This design was run with a modified .lib file in place of the original IHP SG13G2 PDK's. Gate delays, capacitances and power were changed (see the excerpt below), so these are not the results of the original IHP SG13G2. The PDK's .lef, .gds and wire RC files are unchanged.

File: config.mk
export PLATFORM = ihp-sg13g2
export DESIGN_NAME = uart_tx_engine
export DESIGN_NICKNAME = d
export VERILOG_FILES = /design/src/rtl/uart_tx_engine.sv
export SDC_FILE = /design/constraint.sdc
export NUM_CORES = 1
export LEC_CHECK = 0
export ABC_AREA = 1
export ABC_CLOCK_PERIOD_IN_PS = 860
export BUFFER_PORTS_ARGS = -buffer_cell sg13g2_buf_1
export CAP_MARGIN = 10
export CELL_PAD_IN_SITES_DETAIL_PLACEMENT = 2
export CELL_PAD_IN_SITES_GLOBAL_PLACEMENT = 2
export CORE_MARGIN = 20
export CORE_UTILIZATION = 37
export CTS_CLUSTER_DIAMETER = 200
export CTS_CLUSTER_SIZE = 6
export DETAILED_ROUTE_END_ITERATION = 12
export GPL_TIMING_DRIVEN = 0
export LIB_FILES = /design/modified/sg13g2_stdcell_typ_1p20V_25C.lib
export PLACE_DENSITY = 0.75
export SLEW_MARGIN = 20
export SYNTH_ARGS = -nofsm -noshare
export SYNTH_HDL_FRONTEND = slang
export SYNTH_SLANG_ARGS = --single-unit
File: constraint.sdc
create_clock -name SysClk -period 0.86 [get_ports SysClk]
set_input_delay 0.129 -clock SysClk [delete_from_list [all_inputs] [get_ports SysClk]]
set_output_delay 0.129 -clock SysClk [all_outputs]
set_load 0.005 [all_outputs]
File: src/rtl/uart_tx_engine.sv
// UART transmitter with an integrated TX FIFO, runtime parity, line break
// generation and overflow flagging; queued words go out as back-to-back frames.
module uart_tx_engine #(
  parameter int SYSCLK_RATE = 1000000,
  parameter int BAUD_RATE   = 9600,
  parameter int DATA_BITS   = 8,
  parameter int STOP_BITS   = 2,
  parameter int FIFO_WIDTH  = 4
) (
  input  logic                 SysClk,
  input  logic                 Reset,
  input  logic [DATA_BITS-1:0] WrData,
  input  logic                 WrEn,
  input  logic [1:0]           ParityMode,
  input  logic                 SendBreak,
  output logic                 Tx,
  output logic                 Busy,
  output logic                 Empty,
  output logic                 Full,
  output logic [FIFO_WIDTH:0]  Count,
  output logic                 Overflow
);

  localparam int DIVISOR = SYSCLK_RATE / BAUD_RATE;
  localparam int MINBRK  = (DATA_BITS + 4) * DIVISOR;
  localparam int DEPTH   = 2 ** FIFO_WIDTH;
  localparam int CW      = FIFO_WIDTH + 1;
  localparam int CNT_W   = (DIVISOR > 1) ? $clog2(DIVISOR) : 1;
  localparam int BRK_W   = $clog2(MINBRK + 1);
  localparam int BIT_W   = (DATA_BITS > 1) ? $clog2(DATA_BITS) : 1;

  localparam logic [CNT_W-1:0] BAUD_LAST = CNT_W'(DIVISOR - 1);
  localparam logic [BRK_W-1:0] BRK_LAST  = BRK_W'(MINBRK - 1);
  localparam logic [BIT_W-1:0] BIT_LAST  = BIT_W'(DATA_BITS - 1);
  localparam logic             STOP_LAST = (STOP_BITS == 2);
  localparam logic [CW-1:0]    DEPTH_V   = CW'(DEPTH);

  if (DIVISOR < 2) begin : g_bad_divisor
    $error("uart_tx_engine: DIVISOR %0d must be at least 2", DIVISOR);
  end
  if (DATA_BITS < 1 || DATA_BITS > 8) begin : g_bad_data_bits
    $error("uart_tx_engine: DATA_BITS %0d outside 1..8", DATA_BITS);
  end
  if (STOP_BITS < 1 || STOP_BITS > 2) begin : g_bad_stop_bits
    $error("uart_tx_engine: STOP_BITS %0d outside 1..2", STOP_BITS);
  end
  if (FIFO_WIDTH < 1 || FIFO_WIDTH > 16) begin : g_bad_fifo_width
    $error("uart_tx_engine: FIFO_WIDTH %0d outside 1..16", FIFO_WIDTH);
  end

  typedef enum logic [2:0] {IDLE, START, DATA, PARITY, STOP, BREAK} state_t;

  state_t               state;
  logic [CNT_W-1:0]     baud_cnt;
  logic [BRK_W-1:0]     brk_cnt;
  logic [BIT_W-1:0]     bit_idx;
  logic [BIT_W-1:0]     next_idx;
  logic                 stop_idx;
  logic [DATA_BITS-1:0] shift_data;
  logic                 par_en;
  logic                 par_bit;

  logic [DATA_BITS-1:0]  mem [DEPTH];
  logic [FIFO_WIDTH-1:0] wr_ptr;
  logic [FIFO_WIDTH-1:0] rd_ptr;
  logic [CW-1:0]         count_next;
  logic [DATA_BITS-1:0]  head;
  logic                  head_par_en;
  logic                  head_par_bit;
  logic                  wr_ok;
  logic                  pop;
  logic                  bit_end;
  logic                  stop_done;

  assign wr_ok        = WrEn && !Full;
  assign head         = mem[rd_ptr];
  assign head_par_en  = (ParityMode == 2'b01) || (ParityMode == 2'b10);
  assign head_par_bit = (ParityMode == 2'b01) ? ^head : ~^head;
  assign bit_end      = (baud_cnt == BAUD_LAST);
  assign next_idx     = bit_idx + 1'b1;
  assign stop_done    = (state == STOP) && bit_end && (stop_idx == STOP_LAST);
  // A pop happens only where the FSM starts a new frame; SendBreak always wins.
  assign pop          = !Empty && !SendBreak && ((state == IDLE) || stop_done);

  always_comb begin
    count_next = Count;
    if (wr_ok && !pop) begin
      count_next = Count + 1'b1;
    end else if (pop && !wr_ok) begin
      count_next = Count - 1'b1;
    end
  end

  always_ff @(posedge SysClk) begin
    if (wr_ok) begin
      mem[wr_ptr] <= WrData;
    end
  end

  always_ff @(posedge SysClk) begin
    if (Reset) begin
      wr_ptr   <= '0;
      rd_ptr   <= '0;
      Count    <= '0;
      Full     <= 1'b0;
      Empty    <= 1'b1;
      Overflow <= 1'b0;
    end else begin
      if (wr_ok) begin
        wr_ptr <= wr_ptr + 1'b1;
      end
      if (pop) begin
        rd_ptr <= rd_ptr + 1'b1;
      end
      Count    <= count_next;
      Full     <= (count_next == DEPTH_V);
      Empty    <= (count_next == '0);
      Overflow <= WrEn && Full;
    end
  end

  // Every transition happens on a bit boundary, so the baud counter wraps to 0 on state entry.
  always_ff @(posedge SysClk) begin
    if (Reset) begin
      state      <= IDLE;
      baud_cnt   <= '0;
      brk_cnt    <= '0;
      bit_idx    <= '0;
      stop_idx   <= 1'b0;
      shift_data <= '0;
      par_en     <= 1'b0;
      par_bit    <= 1'b0;
      Tx         <= 1'b1;
      Busy       <= 1'b0;
    end else begin
      baud_cnt <= bit_end ? '0 : baud_cnt + 1'b1;
      case (state)
        IDLE: begin
          baud_cnt <= '0;
          brk_cnt  <= '0;
          if (SendBreak) begin
            state <= BREAK;
            Tx    <= 1'b0;
            Busy  <= 1'b1;
          end else if (!Empty) begin
            state      <= START;
            Tx         <= 1'b0;
            Busy       <= 1'b1;
            shift_data <= head;
            par_en     <= head_par_en;
            par_bit    <= head_par_bit;
          end
        end
        START: begin
          if (bit_end) begin
            state   <= DATA;
            bit_idx <= '0;
            Tx      <= shift_data[0];
          end
        end
        DATA: begin
          if (bit_end) begin
            if (bit_idx == BIT_LAST) begin
              if (par_en) begin
                state <= PARITY;
                Tx    <= par_bit;
              end else begin
                state    <= STOP;
                stop_idx <= 1'b0;
                Tx       <= 1'b1;
              end
            end else begin
              bit_idx <= next_idx;
              Tx      <= shift_data[next_idx];
            end
          end
        end
        PARITY: begin
          if (bit_end) begin
            state    <= STOP;
            stop_idx <= 1'b0;
            Tx       <= 1'b1;
          end
        end
        STOP: begin
          if (bit_end) begin
            if (stop_idx == STOP_LAST) begin
              if (SendBreak) begin
                state   <= BREAK;
                brk_cnt <= '0;
                Tx      <= 1'b0;
              end else if (!Empty) begin
                state      <= START;
                Tx         <= 1'b0;
                shift_data <= head;
                par_en     <= head_par_en;
                par_bit    <= head_par_bit;
              end else begin
                state <= IDLE;
                Tx    <= 1'b1;
                Busy  <= 1'b0;
              end
            end else begin
              stop_idx <= 1'b1;
            end
          end
        end
        BREAK: begin
          // brk_cnt saturates once the minimum break time has been served.
          if (brk_cnt != BRK_LAST) begin
            brk_cnt <= brk_cnt + 1'b1;
          end else if (!SendBreak) begin
            state <= IDLE;
            Tx    <= 1'b1;
            Busy  <= 1'b0;
          end
        end
        default: begin
          state <= IDLE;
          Tx    <= 1'b1;
          Busy  <= 1'b0;
        end
      endcase
    end
  end

endmodule

File: ihp-sg13g2_excerpts/config.mk
# Excerpt of ihp-sg13g2/config.mk
# The design's config.mk overrides what is set with ?=.
export DONT_USE_CELLS += \
sg13g2_lgcp_1 \
sg13g2_sighold \
sg13g2_slgcp_1 \
sg13g2_dfrbp_2
export CORE_MARGIN ?= 17.5
export PLACE_DENSITY ?= 0.65
export MIN_ROUTING_LAYER    ?= Metal2
export MAX_ROUTING_LAYER    ?= Metal5
File: ihp-sg13g2_excerpts/tech.lef
# Excerpt of ihp-sg13g2/lef/sg13g2_tech.lef
LAYER Metal2
  TYPE ROUTING ;
  DIRECTION VERTICAL ;
  PITCH 0.48 ;
  WIDTH 0.20 ;
END Metal2
LAYER Metal3
  TYPE ROUTING ;
  DIRECTION HORIZONTAL ;
  PITCH 0.42 ;
  WIDTH 0.20 ;
END Metal3
LAYER Metal4
  TYPE ROUTING ;
  DIRECTION VERTICAL ;
  PITCH 0.48 ;
  WIDTH 0.20 ;
END Metal4
LAYER Metal5
  TYPE ROUTING ;
  DIRECTION HORIZONTAL ;
  PITCH 0.42 ;
  WIDTH 0.20 ;
END Metal5
# Excerpt of ihp-sg13g2/lef/sg13g2_stdcell.lef
SITE CoreSite
  CLASS CORE ;
  SIZE 0.48 BY 3.78 ;
END CoreSite
File: ihp-sg13g2_excerpts/setRC.tcl
# Excerpt of ihp-sg13g2/setRC.tcl
# Resistance in kohm and capacitance in pF, per um of wire. Final timing uses extracted values instead.
set_layer_rc -layer Metal2 -resistance 2.53519E-03 -capacitance 1.69121E-04
set_layer_rc -layer Metal3 -resistance 1.54329E-03 -capacitance 1.82832E-04
set_layer_rc -layer Metal4 -resistance 6.31424E-04 -capacitance 1.66454E-04
set_layer_rc -layer Metal5 -resistance 6.84051E-04 -capacitance 8.57431E-05
set_wire_rc -signal -resistance 2.07259E-03 -capacitance 1.73072E-04
set_wire_rc -clock -resistance 2.48603E-03 -capacitance 1.44812E-04
File: ihp-sg13g2_excerpts/modified/cells.lib
/* modified .lib: these are not the original PDK's values */
/* An excerpt, not the whole library; the values are the modified ones that the flow read. It holds,
   for a selection of cell families, the type with the most total area after synthesis of run 1.
   Some cells of the worst setup path after synthesis of run 1 are included. Some of that path's
   arcs have their delay table, with only the index points near the path's slews and loads. The
   other tables are samples, cut to their first index points. Everything else is left out. */
/* /design/modified/sg13g2_stdcell_typ_1p20V_25C.lib (modified) */
library (sg13g2_stdcell_typ_1p20V_25C) {
  delay_model : table_lookup;
  capacitive_load_unit (1,pf);
  leakage_power_unit : "1pW";
  time_unit : "1ns";
  voltage_unit : "1V";
  nom_voltage : 1.2;
  power_lut_template (POWER_7x7ds1) {
    variable_1 : input_transition_time;
    variable_2 : total_output_net_capacitance;
  }
  lu_table_template (TIMING_DELAY_7x7ds1) {
    variable_1 : input_net_transition;
    variable_2 : total_output_net_capacitance;
  }
  power_lut_template (passive_POWER_7x1ds1) {
    variable_1 : input_transition_time;
  }
  cell (sg13g2_a21oi_1) {
    area : 9.072;
    cell_leakage_power : 89.2921;
    pin (Y) {
      direction : "output";
      function : "!((A1*A2)+B1)";
      max_capacitance : 0.3;
      timing () {
        related_pin : "A1";
        timing_sense : negative_unate;
        timing_type : combinational;
        cell_rise (TIMING_DELAY_7x7ds1) {
          index_1 ("0.0186, 0.0966, 0.174");
          index_2 ("0.001, 0.0234");
          values ( \
            "0.0436265, 0.166194", \
            "0.0675625, 0.196381", \
            "0.080665, 0.22176" \
          );
        }
      }
      internal_power () {
        related_pin : "B1";
        rise_power (POWER_7x7ds1) {
          index_1 ("0.0186, 0.0966");
          index_2 ("0.001, 0.0234");
          values ( \
            "0.0045198, 0.00542159", \
            "0.0044, 0.00492002" \
          );
        }
      }
    }
    pin (A1) {
      direction : "input";
      capacitance : 0.00295364;
    }
    pin (A2) {
      direction : "input";
      capacitance : 0.0029885;
    }
    pin (B1) {
      direction : "input";
      capacitance : 0.00282072;
    }
  }
  cell (sg13g2_and2_1) {
    area : 9.072;
    cell_leakage_power : 114.216;
    pin (X) {
      direction : "output";
      function : "(A*B)";
      max_capacitance : 0.3;
      timing () {
        related_pin : "A";
        timing_sense : positive_unate;
        timing_type : combinational;
        cell_rise (TIMING_DELAY_7x7ds1) {
          index_1 ("0.0186, 0.0966");
          index_2 ("0.001, 0.0234, 0.039");
          values ( \
            "0.0762421, 0.155344, 0.205603", \
            "0.11326, 0.193482, 0.243653" \
          );
        }
      }
    }
    pin (A) {
      direction : "input";
      capacitance : 0.00236458;
    }
    pin (B) {
      direction : "input";
      capacitance : 0.00235859;
    }
  }
  cell (sg13g2_buf_16) {
    area : 45.36;
    pin (X) {
      direction : "output";
      function : "A";
      max_capacitance : 4.8;
      timing () {
        related_pin : "A";
        timing_sense : positive_unate;
        timing_type : combinational;
        cell_fall (TIMING_DELAY_7x7ds1) {
          index_1 ("0.0186, 0.0966");
          index_2 ("0.001, 0.3744");
          values ( \
            "0.0530232, 0.10883", \
            "0.0841319, 0.141026" \
          );
        }
      }
    }
    pin (A) {
      direction : "input";
      capacitance : 0.0131284;
    }
  }
  cell (sg13g2_buf_8) {
    area : 23.5872;
    cell_leakage_power : 969.766;
    pin (X) {
      direction : "output";
      function : "A";
      max_capacitance : 2.4;
    }
    pin (A) {
      direction : "input";
      capacitance : 0.00659565;
    }
  }
  cell (sg13g2_dfrbpq_1) {
    area : 48.9888;
    cell_leakage_power : 393.097;
    pin (Q) {
      direction : "output";
      function : "IQ";
      max_capacitance : 0.3;
      timing () {
        related_pin : "CLK";
        timing_sense : non_unate;
        timing_type : rising_edge;
        cell_fall (TIMING_DELAY_7x7ds1) {
          index_1 ("0.0186, 0.0966, 0.174");
          index_2 ("0.001, 0.0234");
          values ( \
            "0.101828, 0.138018", \
            "0.12665, 0.162923", \
            "0.143337, 0.179591" \
          );
        }
      }
    }
    pin (CLK) {
      direction : "input";
      capacitance : 0.00213265;
      internal_power () {
        rise_power (passive_POWER_7x1ds1) {
          index_1 ("0.0186, 0.0966, 0.174");
          values ( \
            "0.0178958, 0.01727, 0.0173128" \
          );
        }
      }
    }
    pin (D) {
      direction : "input";
      capacitance : 0.00109311;
    }
    pin (RESET_B) {
      direction : "input";
      capacitance : 0.00391673;
    }
    ff (IQ,IQN) {
      clear : "RESET_B'";
      clocked_on : "CLK";
      next_state : "D";
    }
  }
  cell (sg13g2_inv_1) {
    area : 5.4432;
    cell_leakage_power : 49.7725;
    pin (Y) {
      direction : "output";
      function : "!(A)";
      max_capacitance : 0.3;
      timing () {
        related_pin : "A";
        timing_sense : negative_unate;
        timing_type : combinational;
        cell_rise (TIMING_DELAY_7x7ds1) {
          index_1 ("0.0186, 0.0966, 0.174");
          index_2 ("0.001, 0.0234");
          values ( \
            "0.0148066, 0.0611258", \
            "0.02868, 0.0917129", \
            "0.0356107, 0.115942" \
          );
        }
      }
    }
    pin (A) {
      direction : "input";
      capacitance : 0.00266673;
    }
  }
  cell (sg13g2_nand2_2) {
    area : 10.8864;
    cell_leakage_power : 194.32;
    pin (Y) {
      direction : "output";
      function : "!(A*B)";
      max_capacitance : 0.6;
      timing () {
        related_pin : "A";
        timing_sense : negative_unate;
        timing_type : combinational;
        cell_rise (TIMING_DELAY_7x7ds1) {
          index_1 ("0.0186, 0.0966, 0.174");
          index_2 ("0.001, 0.0468");
          values ( \
            "0.0231026, 0.0979632", \
            "0.0440382, 0.146168", \
            "0.0541539, 0.184148" \
          );
        }
      }
    }
    pin (A) {
      direction : "input";
      capacitance : 0.00570345;
    }
    pin (B) {
      direction : "input";
      capacitance : 0.00582739;
    }
  }
  cell (sg13g2_nor2_1) {
    area : 7.2576;
    cell_leakage_power : 70.485;
    pin (Y) {
      direction : "output";
      function : "!(A+B)";
      max_capacitance : 0.3;
      timing () {
        related_pin : "B";
        timing_sense : negative_unate;
        timing_type : combinational;
        cell_fall (TIMING_DELAY_7x7ds1) {
          index_1 ("0.0186, 0.0966, 0.174");
          index_2 ("0.001, 0.0234");
          values ( \
            "0.0138214, 0.0464566", \
            "0.0272138, 0.075462", \
            "0.0343625, 0.0971189" \
          );
        }
      }
      internal_power () {
        related_pin : "B";
        rise_power (POWER_7x7ds1) {
          index_1 ("0.0186, 0.0966, 0.174");
          index_2 ("0.001, 0.0234");
          values ( \
            "0.00307025, 0.00364451", \
            "0.0029556, 0.00329636", \
            "0.00316739, 0.00326596" \
          );
        }
      }
    }
    pin (A) {
      direction : "input";
      capacitance : 0.00307109;
    }
    pin (B) {
      direction : "input";
      capacitance : 0.00294825;
    }
  }
  cell (sg13g2_nor2b_1) {
    area : 9.072;
    pin (Y) {
      direction : "output";
      function : "!(A+!B_N)";
      max_capacitance : 0.3;
      timing () {
        related_pin : "A";
        timing_sense : negative_unate;
        timing_type : combinational;
        cell_rise (TIMING_DELAY_7x7ds1) {
          index_1 ("0.0186, 0.0966, 0.174");
          index_2 ("0.001, 0.0234, 0.039");
          values ( \
            "0.0222529, 0.105895, 0.162701", \
            "0.0367001, 0.128117, 0.184995", \
            "0.0444883, 0.149185, 0.206961" \
          );
        }
        cell_fall (TIMING_DELAY_7x7ds1) {
          index_1 ("0.0186, 0.0966");
          index_2 ("0.001, 0.0234");
          values ( \
            "0.0137749, 0.0464389", \
            "0.0271399, 0.0754664" \
          );
        }
      }
    }
    pin (A) {
      direction : "input";
      capacitance : 0.00295271;
    }
    pin (B_N) {
      direction : "input";
      capacitance : 0.00228859;
    }
  }
  cell (sg13g2_tiehi) {
    area : 7.2576;
    cell_leakage_power : 48.7755;
    pin (L_HI) {
      direction : "output";
      function : "1";
    }
  }
  cell (sg13g2_xnor2_1) {
    area : 14.5152;
    cell_leakage_power : 270.726;
    pin (Y) {
      direction : "output";
      function : "!(A^B)";
      max_capacitance : 0.3;
      timing () {
        related_pin : "A";
        timing_sense : non_unate;
        timing_type : combinational;
        cell_rise (TIMING_DELAY_7x7ds1) {
          index_1 ("0.0186, 0.0966, 0.174");
          index_2 ("0.001, 0.0234, 0.039");
          values ( \
            "0.0571159, 0.195736, 0.290164", \
            "0.0860347, 0.229512, 0.324323", \
            "0.104, 0.258685, 0.354315" \
          );
        }
      }
    }
    pin (A) {
      direction : "input";
      capacitance : 0.00455365;
    }
    pin (B) {
      direction : "input";
      capacitance : 0.00412153;
    }
  }
}
Results with the modified .lib:
# Word-level counts from Yosys, hierarchy flattened
# Memories as Yosys holds them, arrays and structs flattened. A register that Yosys moved wholly into a read port is not among the register bits.
# Cells that the tools add are included.
[op_classes] add_sub_neg=7 n_lt_le_gt_ge=1 eq_ne=26 mux=75 bitwise=1 n_reduce_logical=32
[ops] cell="$mux W3" n=15
[ops] cell="$mux W11" n=4
[ops] cell="$mux W1" n=38
[ops] cell="$pmux W11 S3" n=1
[ops] cell="$mux W8" n=4
[ops] cell="$ne A2 B2 Y1 const B" n=14
[ops] cell="$pmux W3 S6" n=1
[ops] cell="$pmux W8 S2" n=1
[ops] cell="$reduce_and A8 Y1" n=2
[ops] cell="$add A11 B1 Y11 const B" n=1
[ops] cell="$ne A11 B11 Y1 const B" n=1
[ops] cell="$mux W5" n=2
[ops] cell="$eq A3 B3 Y1 const B" n=3
[ops] cell="$reduce_and A9 Y1" n=1
[ops] cell="$add A4 B1 Y4 const B" n=2
[ops] cell="$logic_and A1 B1 Y1" n=8
[ops] cell="$mux W4" n=2
[ops] cell="$reduce_xnor A8 Y1" n=1
[ops] cell="$reduce_xor A8 Y1" n=1
[ops] cell="$add A7 B1 Y7 const B" n=1
[ops] cell="$eq A7 B7 Y1 const B" n=1
[ops] cell="$eq A3 B2 Y1 const B" n=2
[ops] cell="$pmux W1 S6" n=1
[ops] cell="$pmux W3 S2" n=1
[ops] cell="other kinds (25)" n=34
[totals] ff_bits=53 ram_bits=128 input_bits=14 word_cells=159 mem_count=1
[mem_list] name="mem" depth=16 word_bits=8 read_ports=1 rd_clocked_by_memory_dff=1 write_ports=1 line="63" text="logic [DATA_BITS-1:0] mem [DEPTH];"

# Longest topological paths before layout
# Gate-level depths: netlist of run 1.
[logic_depth] word_depth=9 depth_mapped=22 mapped_depth_nobuf=22

# Worst setup path before layout of run 1
# No wires, ideal clock.
[synth_path] path_type="reg2reg" start="register with a tool-made name" end="register par_bit" arrival_time_ns=0.802 t_required_ns=0.784 path_slack_ns=-0.018 stages_incl_launch_ff=20 period_less_slack_ns=0.878 cell_sequence="dfrbpq_1 > buf_8 > buf_16 > buf_8 > nor2_1 > nor3_1 > nor3_1 > nor3_1 > nor2_1 > inv_1 > nor2_1 > nor2_1 > inv_1 > nor2_1 > nor2_1 > inv_1 > nor2b_1 > nor3_1 > nor3_1 > nor2b_1"
[synth_rtl] item="end signal, assigned" line="151" text="par_bit <= head_par_bit;"
[synth_rtl] item="end signal, assigned" line="197" text="par_bit <= head_par_bit;"
[synth_rtl] item="end, declared" line="61" text="logic par_bit;"

# Cells and area after synthesis of run 1, for the excerpt's cell types
[synth_cells_by_type] cell_type="dfrbpq_1" n=185 area_um2=9062.9
[synth_cells_by_type] cell_type="nor2_1" n=394 area_um2=2859.5
[synth_cells_by_type] cell_type="a21oi_1" n=157 area_um2=1424.3
[synth_cells_by_type] cell_type="inv_1" n=93 area_um2=506.2
[synth_cells_by_type] cell_type="nor2b_1" n=52 area_um2=471.7
[synth_cells_by_type] cell_type="buf_8" n=16 area_um2=377.4
[synth_cells_by_type] cell_type="buf_16" n=1 area_um2=45.4
[synth_cells_by_type] cell_type="and2_1" n=4 area_um2=36.3
[synth_cells_by_type] cell_type="nand2_2" n=2 area_um2=21.8
[synth_cells_by_type] cell_type="xnor2_1" n=1 area_um2=14.5
[synth_cells_by_type] cell_type="tiehi" n=1 area_um2=7.3
[synth_cells_by_type] cell_type="other types (19)" n=279 area_um2=2605.1
[synth_cells_by_type] cell_type="total" n=1185 area_um2=17432.4

# Worst setup path after synthesis of run 1, arc by arc
# No wires, ideal clock.
[synth_path_start] path_type="reg2reg" launch_clk_at_ns=0.0000
[synth_path_arcs] cell_type="dfrbpq_1" pins="CLK to Q" edge_in_out="rise to fall" input_transition_ns=0.0000 output_load_pF=0.0065 arc_delay_ns=0.1048
[synth_path_arcs] cell_type="buf_8" pins="A to X" edge_in_out="fall to fall" input_transition_ns=0.0200 output_load_pF=0.0232 arc_delay_ns=0.0600
[synth_path_arcs] cell_type="buf_16" pins="A to X" edge_in_out="fall to fall" input_transition_ns=0.0204 output_load_pF=0.0506 arc_delay_ns=0.0612
[synth_path_arcs] cell_type="buf_8" pins="A to X" edge_in_out="fall to fall" input_transition_ns=0.0214 output_load_pF=0.0301 arc_delay_ns=0.0627
[synth_path_arcs] cell_type="nor2_1" pins="A to Y" edge_in_out="fall to rise" input_transition_ns=0.0226 output_load_pF=0.0030 arc_delay_ns=0.0347
[synth_path_arcs] cell_type="nor3_1" pins="B to Y" edge_in_out="rise to fall" input_transition_ns=0.0277 output_load_pF=0.0031 arc_delay_ns=0.0223
[synth_path_arcs] cell_type="nor3_1" pins="B to Y" edge_in_out="fall to rise" input_transition_ns=0.0183 output_load_pF=0.0030 arc_delay_ns=0.0563
[synth_path_arcs] cell_type="nor3_1" pins="B to Y" edge_in_out="rise to fall" input_transition_ns=0.0494 output_load_pF=0.0031 arc_delay_ns=0.0276
[synth_path_arcs] cell_type="nor2_1" pins="A to Y" edge_in_out="fall to rise" input_transition_ns=0.0209 output_load_pF=0.0088 arc_delay_ns=0.0556
[synth_path_arcs] cell_type="inv_1" pins="A to Y" edge_in_out="rise to fall" input_transition_ns=0.0570 output_load_pF=0.0029 arc_delay_ns=0.0252
[synth_path_arcs] cell_type="nor2_1" pins="B to Y" edge_in_out="fall to rise" input_transition_ns=0.0166 output_load_pF=0.0030 arc_delay_ns=0.0295
[synth_path_arcs] cell_type="nor2_1" pins="B to Y" edge_in_out="rise to fall" input_transition_ns=0.0276 output_load_pF=0.0057 arc_delay_ns=0.0226
[synth_path_arcs] cell_type="inv_1" pins="A to Y" edge_in_out="fall to rise" input_transition_ns=0.0191 output_load_pF=0.0030 arc_delay_ns=0.0191
[synth_path_arcs] cell_type="nor2_1" pins="B to Y" edge_in_out="rise to fall" input_transition_ns=0.0149 output_load_pF=0.0031 arc_delay_ns=0.0162
[synth_path_arcs] cell_type="nor2_1" pins="A to Y" edge_in_out="fall to rise" input_transition_ns=0.0158 output_load_pF=0.0057 arc_delay_ns=0.0433
[synth_path_arcs] cell_type="inv_1" pins="A to Y" edge_in_out="rise to fall" input_transition_ns=0.0409 output_load_pF=0.0029 arc_delay_ns=0.0220
[synth_path_arcs] cell_type="nor2b_1" pins="A to Y" edge_in_out="fall to rise" input_transition_ns=0.0144 output_load_pF=0.0060 arc_delay_ns=0.0402
[synth_path_arcs] cell_type="nor3_1" pins="C to Y" edge_in_out="rise to fall" input_transition_ns=0.0431 output_load_pF=0.0031 arc_delay_ns=0.0230
[synth_path_arcs] cell_type="nor3_1" pins="B to Y" edge_in_out="fall to rise" input_transition_ns=0.0202 output_load_pF=0.0030 arc_delay_ns=0.0566
[synth_path_arcs] cell_type="nor2b_1" pins="A to Y" edge_in_out="rise to fall" input_transition_ns=0.0509 output_load_pF=0.0011 arc_delay_ns=0.0195
[synth_path_end] arrival_time_ns=0.8023 t_required_ns=0.7842 path_slack_ns=-0.0181

Results with the modified .lib:
==> run_results.csv, run 1 <==
group,metric,value,unit
routing,wl_metal2,30410,um
worst_setup_path,max_stage_delay,140,ps
run,max_cap_violations,0,
synth,synth-main-ff-cell,"dfrbpq_1",
worst_setup_path,critPathArrivalTime,1350,ps
cells_and_area,fin_nets,1656,
grt,grt_max_degree,17,
run_status,violations,"max-fanout violations, negative setup slack",
sta,tns,-5192,ps
synth,netlist_area,17430,um2
grt,grt_first_pass_wirelength,73790,um
die,die-area,66080,um2
sta,finalSetupViolations,60,
cells_and_area,utilization,54.37,%
synth,seq_area_frac_synth,51.99,%
synth,synthCells,1185,
sta,timing.final.hold_violations,0,
routing,wl_metal3,19960,um
synth,avgSynthCellArea,14.71,um2
cells_and_area,post-route-cell-area,24910,um2
grt,antenna_found_initial,0,
synth,synthSimpleGateAreaFrac,30.26,%
routing,drtIter0Drc,409,
sta,slew_headroom,89.78,%
cts,cts_tree,"done",
cts,cts_root_buf,"buf_8",
power,power.density,1518,nW/um2
synth,synth_comb_area_leader,"simple AND/OR/NAND/NOR gates",
sta,slew_violations,0,
worst_setup_path,worst_path_max_delay_cell,"dfrbpq_2",
worst_setup_path,cp_common_cell,"nor2_2",
synth,synth.ff_latch_count,185,
synth,synthMuxAreaShare,0,%
power,finalPower,37830,uW
sta,rsz0062_at_grt,"yes",
routing,route.detailed.drc,0,
worst_setup_path,required,1060,ps
routing,antenna_left,0,
routing,wl,52350,um
sta,fin_crit_sh,133.7,%
placement,place_ws,-809.5,ps
sta,final.setup_skew,6.866,ps
cts,numCtsBuffers,49,
die,core_area,45820,um2
worst_setup_path,crit_chain,"inv_4 > buf_8 > buf_8 > buf_8 > nor2b_1 > nor2_2 > nor2_2 > nor3_2 > nor3_2 > nor2_2 > inv_2 > nor2_2 > nor2_2 > inv_2 > nor2_2 > nor2_2 > inv_2 > nor2b_2 > nor2_2 > nor2b_2 > nor3_2 > nor2b_1",
routing,dr.pass1.iters,4,
die,initial_core_util,38.04,%
cts,cts_sinks,185,
hold_path,hold_class,"in -> reg",
synth,ys_warn_count,1,
cells_and_area,area_delta_synth_final,42.91,%
die,die_h,257.1,um
cts,clkLatencyLatePin,280,ps
placement,hpwl,33680,um
grt,grt_use_total,9.926,%
cts,clk_path_buf_depth,3,
routing,metal4WireLength,1978,um
synth,synthDistinctLibCells,30,
cts,htreeDepth,5,
cells_and_area,drive_above_1_share,31.39,%
sta,tightest_slew,256.3,ps
sta,setup_ws,-289.5,ps
placement,numPortBuffers,22,
routing,dr_total_vias,9263,
run_status,status,"complete, but fails checks",
worst_setup_path,crit_type,"reg -> reg",
grt,overflow,0,
sta,drv_fanout,1,
die,taps,0,
routing,wl_per_cell,31.79,um
placement,post_dp_cell_area,19350,um2
power,peakVddDrop,27.99,mV
grt,grt_pass1_vias,9687,
die,die_w,257.1,um
worst_setup_path,crit_path_end_kind,"flop",
synth,synth_xor_area_share,0.08327,%
sta,finalCriticalPeriod,1149,ps
placement,routabilityCongestion,0.4554,
synth,synth_compound_area_share,9.136,%
sta,fmax,0.8700,GHz
worst_setup_path,worstSetupStartpointType,"flop",
power,leakage,1.311,uW
die,io_pins,24,
cells_and_area,diodes,0,
die,row_count,56,
worst_setup_path,critPathMaxFanout,8,
routing,vias_per_cell,5.624,
cts,path_clk_slew,30,ps
per-layer routing:
layer / GRT usage [%] / part of all wire (%) / vias up
Metal2: 26.95 / 58 / 4415
Metal4: 0.3831 / 3.8 / 2
Metal3: 13.85 / 38 / 146
Metal1: - / - / 4700
Metal5: 0 / 0.025 / -
cells in the mapped netlist (all sizes together), types with 2 or more instances:
library cell | number | area [um2]
nor2b | 54 | 497.1
a221oi | 2 | 29.03
nor4 | 2 | 21.77
a21oi | 159 | 1453
nand4 | 2 | 21.77
nor2 | 421 | 3153
buf | 67 | 832.8
a22oi | 9 | 97.64
and2 | 4 | 36.29
nand2 | 4 | 36.29
nor3 | 159 | 1471
dfrbpq | 185 | 9063
inv | 111 | 647.7
placed cells by master (no fill, tap or decap), types with 4 or more instances in the layout:
| master | n |
|---|---|
| nor2_1 | 308 |
| tiehi | 185 |
| dfrbpq_1 | 176 |
| buf_1 | 143 |
| a21oi_1 | 138 |
| buf_8 | 114 |
| nor2_2 | 113 |
| nor3_2 | 106 |
| inv_1 | 66 |
| nor3_1 | 53 |
| nor2b_1 | 39 |
| buf_2 | 39 |
| inv_2 | 36 |
| buf_16 | 28 |
| a21oi_2 | 21 |
| buf_4 | 19 |
| nor2b_2 | 15 |
| a22oi_1 | 9 |
| dfrbpq_2 | 9 |
| inv_4 | 8 |
| nand2_2 | 4 |
through the flow:
stage	hold slack, ps	std cells
after floorplan	162.2	1369
after global placement	169.9	1391
after detailed placement	171.5	1447
after CTS	19.58	1613
after global routing	55.33	1647
final	72.32	1647
registers in the layout (all words and copies together), names as in the netlist, named ones only:
name,cells
state,3
brk_cnt,11
wr_ptr,4
par_bit,1
Count,5
shift_data,8
bit_idx,3
baud_cnt,7
Busy,1
par_en,1
Overflow,1
stop_idx,1
Tx,1
mem,128
Full,1
Empty,1
rd_ptr,4
final timing paths:
path / slack, ps / end / depth (start not counted) / start
max: -290 / par_bit / 22 / flop
min: 70 / mem[0][7] / 3 / WrData[7]
max reg2reg: -290 / par_bit / 22 / flop
min reg2reg: 180 / baud_cnt[0] / 1 / baud_cnt[0]
cells by family after synthesis:
logic type,Yosys count
AND/OR/NAND/NOR,649
buffers and inverters,178
AO/OA/AOI/OAI,171
XOR/XNOR,1
flip-flops,185
other,1
critical path, delay by kind of cell (launching register included):
family	cells	cell delay [ps]
DFF	1	140
and+or+nand+nor	15	620
buffers and inverters	7	310
layout make-up:
cell class / count / area [um2]
fill: 2797 / 20910
timing repair buffer: 224 / 2930
multi-input combinational: 821 / 8107
buffer: 65 / 1161
inverter: 111 / 725.8
sequential: 185 / 9079
clock buffer: 56 / 1568
tie: 185 / 1343
power breakdown:
part / internal, uW / switching (uW)
Sequential: 21000 / 376
Combinational: 3720 / 3320
Clock: 6900 / 2550
repair_timing:
action                                  in CTS  in global routing
endpoints found under the setup margin     167                178
setup buffers                              126                 56
gates resized for setup                    316                211
hold buffers                                 2                  0
pin swaps                                   79                 92
cloned                                       0                  0
endpoints found under the hold margin        2                  0
(Power assumes the default switching activity.)
==> run 2, diff against run 1 <==
BUFFER_PORTS_ARGS = not set   (was -buffer_cell sg13g2_buf_1)
DONT_BUFFER_PORTS = 1   (was not set)
PLACE_DENSITY = 0.74   (was 0.75)
Results with the modified .lib:
==> run_results.csv, run 2 (synthesized netlist as in run 1, its figures left out) <==
group,metric,value,unit
run_status,status,"complete, but fails checks",
run_status,violations,"max-fanout violations, negative setup slack",
cts,numCtsBuffers,49,
die,io_pins,24,
grt,grt_use_total,9.798,%
sta,final.setup_skew,7.063,ps
cells_and_area,post-route-cell-area,25950,um2
sta,finalCriticalPeriod,1130,ps
routing,dr.pass1.iters,4,
cells_and_area,final_cell_mix,"nor2_1, tiehi, dfrbpq_1",
power,finalPower,37970,uW
sta,fin_crit_sh,131.4,%
die,core_area,45820,um2
placement,post_dp_cell_area,19190,um2
placement,routabilityCongestion,0.4554,
worst_setup_path,max_stage_delay,150,ps
run,max_cap_violations,0,
routing,route.detailed.drc,0,
worst_setup_path,required,1060,ps
worst_setup_path,worstSetupStartpointType,"flop",
grt,antenna_found_initial,0,
routing,wl_metal3,20500,um
routing,wl_per_cell,34.43,um
cts,clk_path_buf_depth,3,
worst_setup_path,critPathArrivalTime,1330,ps
power,p_sw_share,16.78,%
grt,grt_first_pass_wirelength,72960,um
cells_and_area,top_register,"mem",
worst_setup_path,cp_common_cell,"nor2_2",
power,power.internal,31600,uW
cts,clkLatencyLatePin,280,ps
worst_setup_path,worst_path_max_delay_cell,"dfrbpq_2",
power,pwr-share-seq,56.4,%
sta,rsz0062_at_grt,"yes",
power,pwr-share-comb,18.4,%
sta,slew_headroom,88.00,%
grt,grt_max_degree,17,
worst_setup_path,crit_chain,"buf_16 > buf_16 > buf_8 > buf_8 > nor2_2 > nor3_2 > nor3_2 > nor3_1 > nor2_2 > inv_2 > nor2_2 > nor2_2 > nor2_1 > nor2_2 > nor2b_2 > nor2_2 > nor2b_2 > nor3_2 > nor2b_1",
cts,cts_root_buf,"buf_8",
die,die_w,257.1,um
grt,grt_pass1_vias,9562,
routing,wl_metal2,33210,um
cells_and_area,largest_register_ffs,128,
sta,fmax,0.8849,GHz
worst_setup_path,r2r_slack,-270,ps
cts,cts_sinks,185,
routing,drtIter0Drc,506,
cts,path_clk_slew,20,ps
routing,vias_per_cell,5.790,
routing,antenna_left,0,
routing,wl,55470,um
sta,finalSetupViolations,132,
die,taps,0,
sta,tightest_slew,300.9,ps
sta,setup_ws,-270.1,ps
sta,worst_hold_slack,41.13,ps
power,clkPwrFrac,25.1,%
placement,numPortBuffers,0,
worst_setup_path,crit_path_end_kind,"flop",
worst_setup_path,crit_type,"reg -> reg",
power,peakVddDrop,20.54,mV
placement,hpwl,33590,um
sta,slew_violations,0,
cells_and_area,drive_above_1_share,40.53,%
worst_setup_path,critPathMaxFanout,8,
die,initial_core_util,38.04,%
routing,dr_total_vias,9327,
sta,drv_fanout,1,
cells_and_area,fin_nets,1620,
placement,place_ws,-757.4,ps
grt,overflow,0,
die,die-area,66080,um2
die,die_h,257.1,um
cells_and_area,biggestRegsByFlops,"mem: 128 flops, brk_cnt: 11 flops, shift_data: 8 flops",
cells_and_area,area_delta_synth_final,48.83,%
power,p_switching,6370,uW
power,power.density,1463,nW/um2
hold_path,hold_class,"in -> reg",
cells_and_area,diodes,0,
cells_and_area,layout_commonest_cell,"nor2_1",
die,row_count,56,
power,leakage,1.304,uW
routing,metal4WireLength,1761,um
sta,timing.final.hold_violations,0,
cts,htreeDepth,5,
cts,cts_tree,"done",
-- run 2: changes by cell type in the layout (fill, tap and decap cells not counted), sizes merged --
cell and change:
dlygate4sd3 +4, buf -40
-- run 2: what timing repair did --
item	4_1_cts	5_1_grt
setup buffers	76	68
setup endpoints to repair	170	169
gates resized for setup	340	371
hold buffers	6	0
pin swaps	65	84
endpoints found under the hold margin	9	0
-- run 2: worst paths after layout --
check / from / endpoint / cells after the start
worst max-delay path: flop / par_bit / 19
worst min-delay path: ParityMode[1] / par_bit / 4
worst max register to register: flop / par_bit / 19
worst min register to register: baud_cnt[0] / baud_cnt[0] / 1
-- run 2: power groups by stage --
stage | Combinational [uW] | Sequential (uW) | Clock (uW)
global placement | 4030 | 21400 | 0
global route | 7510 | 21500 | 9950
CTS | 5460 | 21300 | 9490
floorplan | 3160 | 21300 | 0
finish | 7000 | 21400 | 9540
detailed placement | 4250 | 21400 | 0
-- run 2: worst max-delay path, delay by kind of cell (launching register included) --
| family | cells | cell delay, ps |
|---|---|---|
| flops | 1 | 150 |
| simple gates | 14 | 600 |
| buf+inv | 5 | 290 |
-- run 2: per-stage QoR --
stage               setup TNS, ps  util, %  cells
CTS                         -4118    50.84   1557
floorplan                  -23.31        -   1369
detailed placement         -43080    41.87   1425
finish                      -7481    56.62   1611
global route               -19120    56.62   1611
global placement           -30970    40.98   1369
-- run 2: layout make-up --
cell class	instances	area, um2
Timing Repair Buffer	192	3458
Inverter	111	733.0
Tie cell	185	1343
Fill cell	2715	19880
Buffer	61	1125
Sequential cell	185	9076
Clock buffer	56	1568
Multi-Input combinational cell	821	8644
-- run 2: routing by layer --
metal | track usage [%] | part of all wire (%) | vias to the layer above
Metal2 | 26.35 | 60 | 4532
Metal1 | - | - | 4633
Metal3 | 14.02 | 37 | 162
Metal4 | 0.1783 | 3.2 | 0
Metal5 | 0 | 0 | -
==> run 3, diff against run 2 <==
CELL_PAD_IN_SITES_DETAIL_PLACEMENT = not set   (was 2)
CELL_PAD_IN_SITES_GLOBAL_PLACEMENT = not set   (was 2)
CORE_UTILIZATION = 56   (was 37)
PLACE_DENSITY = 0.75   (was 0.74)
Results with the modified .lib:
==> run_results.csv, run 3 (synthesized netlist as in run 1, its figures left out) <==
group,metric,value,unit
run_status,status,"complete, but fails checks",
run_status,violations,"max-fanout violations, negative setup slack",
routing,dr_total_vias,10670,
die,taps,0,
grt,grt_first_pass_wirelength,68040,um
routing,dr.pass1.iters,5,
routing,wl_per_cell,32.82,um
placement,routabilityCongestion,0.4965,
power,clkPwrFrac,24.8,%
cells_and_area,layout_commonest_cell,"nor2_1",
sta,tns,-15900,ps
power,finalPower,38070,uW
die,die_h,216.4,um
die,die_w,216.4,um
cts,path_clk_slew,20,ps
die,row_count,45,
power,pwr-share-comb,18.9,%
worst_setup_path,critPathMaxFanout,8,
die,initial_core_util,58.18,%
worst_setup_path,max_stage_delay,140,ps
sta,timing.final.hold_violations,0,
placement,numPortBuffers,0,
sta,setup_ws,-287.0,ps
sta,slew_violations,0,
cells_and_area,biggestRegsByFlops,"mem: 128 flops, brk_cnt: 11 flops, shift_data: 8 flops",
sta,finalCriticalPeriod,1147,ps
sta,final.setup_skew,7.514,ps
cells_and_area,final_cell_mix,"nor2_1, tiehi, dfrbpq_1",
sta,drv_fanout,1,
grt,grt_pass1_vias,9415,
cts,clk_path_buf_depth,3,
worst_setup_path,crit_chain,"inv_4 > buf_8 > buf_8 > buf_8 > nor2_1 > nor3_1 > nor3_2 > nor3_2 > nor2_2 > inv_2 > nor2_2 > nor2_2 > inv_1 > nor2_1 > nor2_2 > inv_2 > nor2b_2 > nor2_2 > nor2b_2 > nor3_2 > nor2b_1",
sta,slew_headroom,87.85,%
routing,route.detailed.drc,0,
power,power.internal,31610,uW
power,p_sw_share,16.97,%
grt,antenna_found_initial,0,
cts,htreeDepth,5,
sta,fmax,0.8718,GHz
worst_setup_path,required,1060,ps
routing,metal4WireLength,7978,um
power,p_switching,6461,uW
cells_and_area,drive_above_1_share,40.86,%
cts,numCtsBuffers,49,
grt,overflow,0,
cts,cts_sinks,185,
power,pwr-share-seq,56.3,%
worst_setup_path,r2r_slack,-290,ps
hold_path,hold_class,"in -> reg",
routing,antenna_left,0,
cells_and_area,fillers,793,
cts,clkLatencyLatePin,280,ps
die,die-area,46840,um2
placement,hpwl,27090,um
worst_setup_path,cp_common_cell,"nor2_2",
cells_and_area,largest_register_ffs,128,
worst_setup_path,crit_type,"reg -> reg",
sta,rsz0062_at_grt,"yes",
sta,fin_crit_sh,133.4,%
cells_and_area,regArea,9074,um2
sta,worst_hold_slack,22.78,ps
routing,drtIter0Drc,888,
cells_and_area,multi_input_area,8811,um2
cells_and_area,diodes,0,
power,power.density,1445,nW/um2
die,io_pins,24,
die,core_area,29960,um2
routing,wl_metal3,19050,um
cells_and_area,top_register,"mem",
cts,cts_tree,"done",
placement,post_dp_cell_area,19190,um2
worst_setup_path,worstSetupStartpointType,"flop",
sta,finalSetupViolations,164,
power,peakVddDrop,19.83,mV
power,leakage,0.5425,uW
routing,vias_per_cell,6.498,
routing,wl,53900,um
sta,tightest_slew,304.5,ps
routing,wl_metal2,26660,um
grt,grt_use_total,12.59,%
worst_setup_path,critPathArrivalTime,1350,ps
cells_and_area,post-route-cell-area,26360,um2
cells_and_area,fin_nets,1651,
worst_setup_path,crit_path_end_kind,"flop",
grt,grt_max_degree,17,
cells_and_area,area_delta_synth_final,51.19,%
worst_setup_path,worst_path_max_delay_cell,"dfrbpq_2",
cts,cts_root_buf,"buf_8",
run,max_cap_violations,0,
-- run 3: metrics by stage --
stage / std cells / util (%) / worst slack, ps
global route: 1642 / 87.96 / -361.7
global placement: 1369 / 62.67 / -286.3
CTS: 1600 / 80.76 / -211.9
finish: 1642 / 87.96 / -287.0
floorplan: 1369 / - / -18.07
detailed placement: 1425 / 64.03 / -663.1
-- run 3: final timing paths --
path / startpoint / to / cells past startpoint
max: flop / par_bit / 21
max reg2reg: flop / par_bit / 21
min reg2reg: baud_cnt[0] / baud_cnt[0] / 1
min: ParityMode[1] / par_bit / 4
-- run 3: critical path: cells and delay by family, from the launching register on --
family,cells,cell delay [ps]
flip-flops,1,140
buffers and inverters,7,320
AND/OR/NAND/NOR,14,610
-- run 3: power groups by stage --
stage / sequential (uW) / combinational, uW / clock (uW)
5_1_grt: 21500 / 7590 / 9790
4_1_cts: 21300 / 5580 / 9240
3_5_place_dp: 21400 / 4070 / 0
6_report: 21400 / 7210 / 9440
3_3_place_gp: 21400 / 3870 / 0
2_1_floorplan: 21300 / 3160 / 0
-- run 3: layer usage --
metal / vias to the layer above / part of all wire, % / GRT usage [%]
Metal3: 938 / 35 / 16.62
Metal2: 4997 / 49 / 33.88
Metal1: 4704 / - / -
Metal4: 31 / 15 / 2.129
Metal5: - / 0.39 / 0
-- run 3: cell type report --
type,instances,area share (%)
flip-flops and latches,185,34.43
multi-input cells,821,33.43
repair buffers,219,13.95
clock buffers,56,5.948
tie cells,185,5.094
plain buffers,65,4.509
inverters,111,2.637
-- run 3: timing repair --
item                                   in CTS  in global routing
setup endpoints to repair                 166                174
hold buffers                                5                  0
pin swaps                                  84                 79
resized for setup                         421                300
setup buffers                             121                 57
endpoints found under the hold margin       5                  0
cloned                                      0                  0
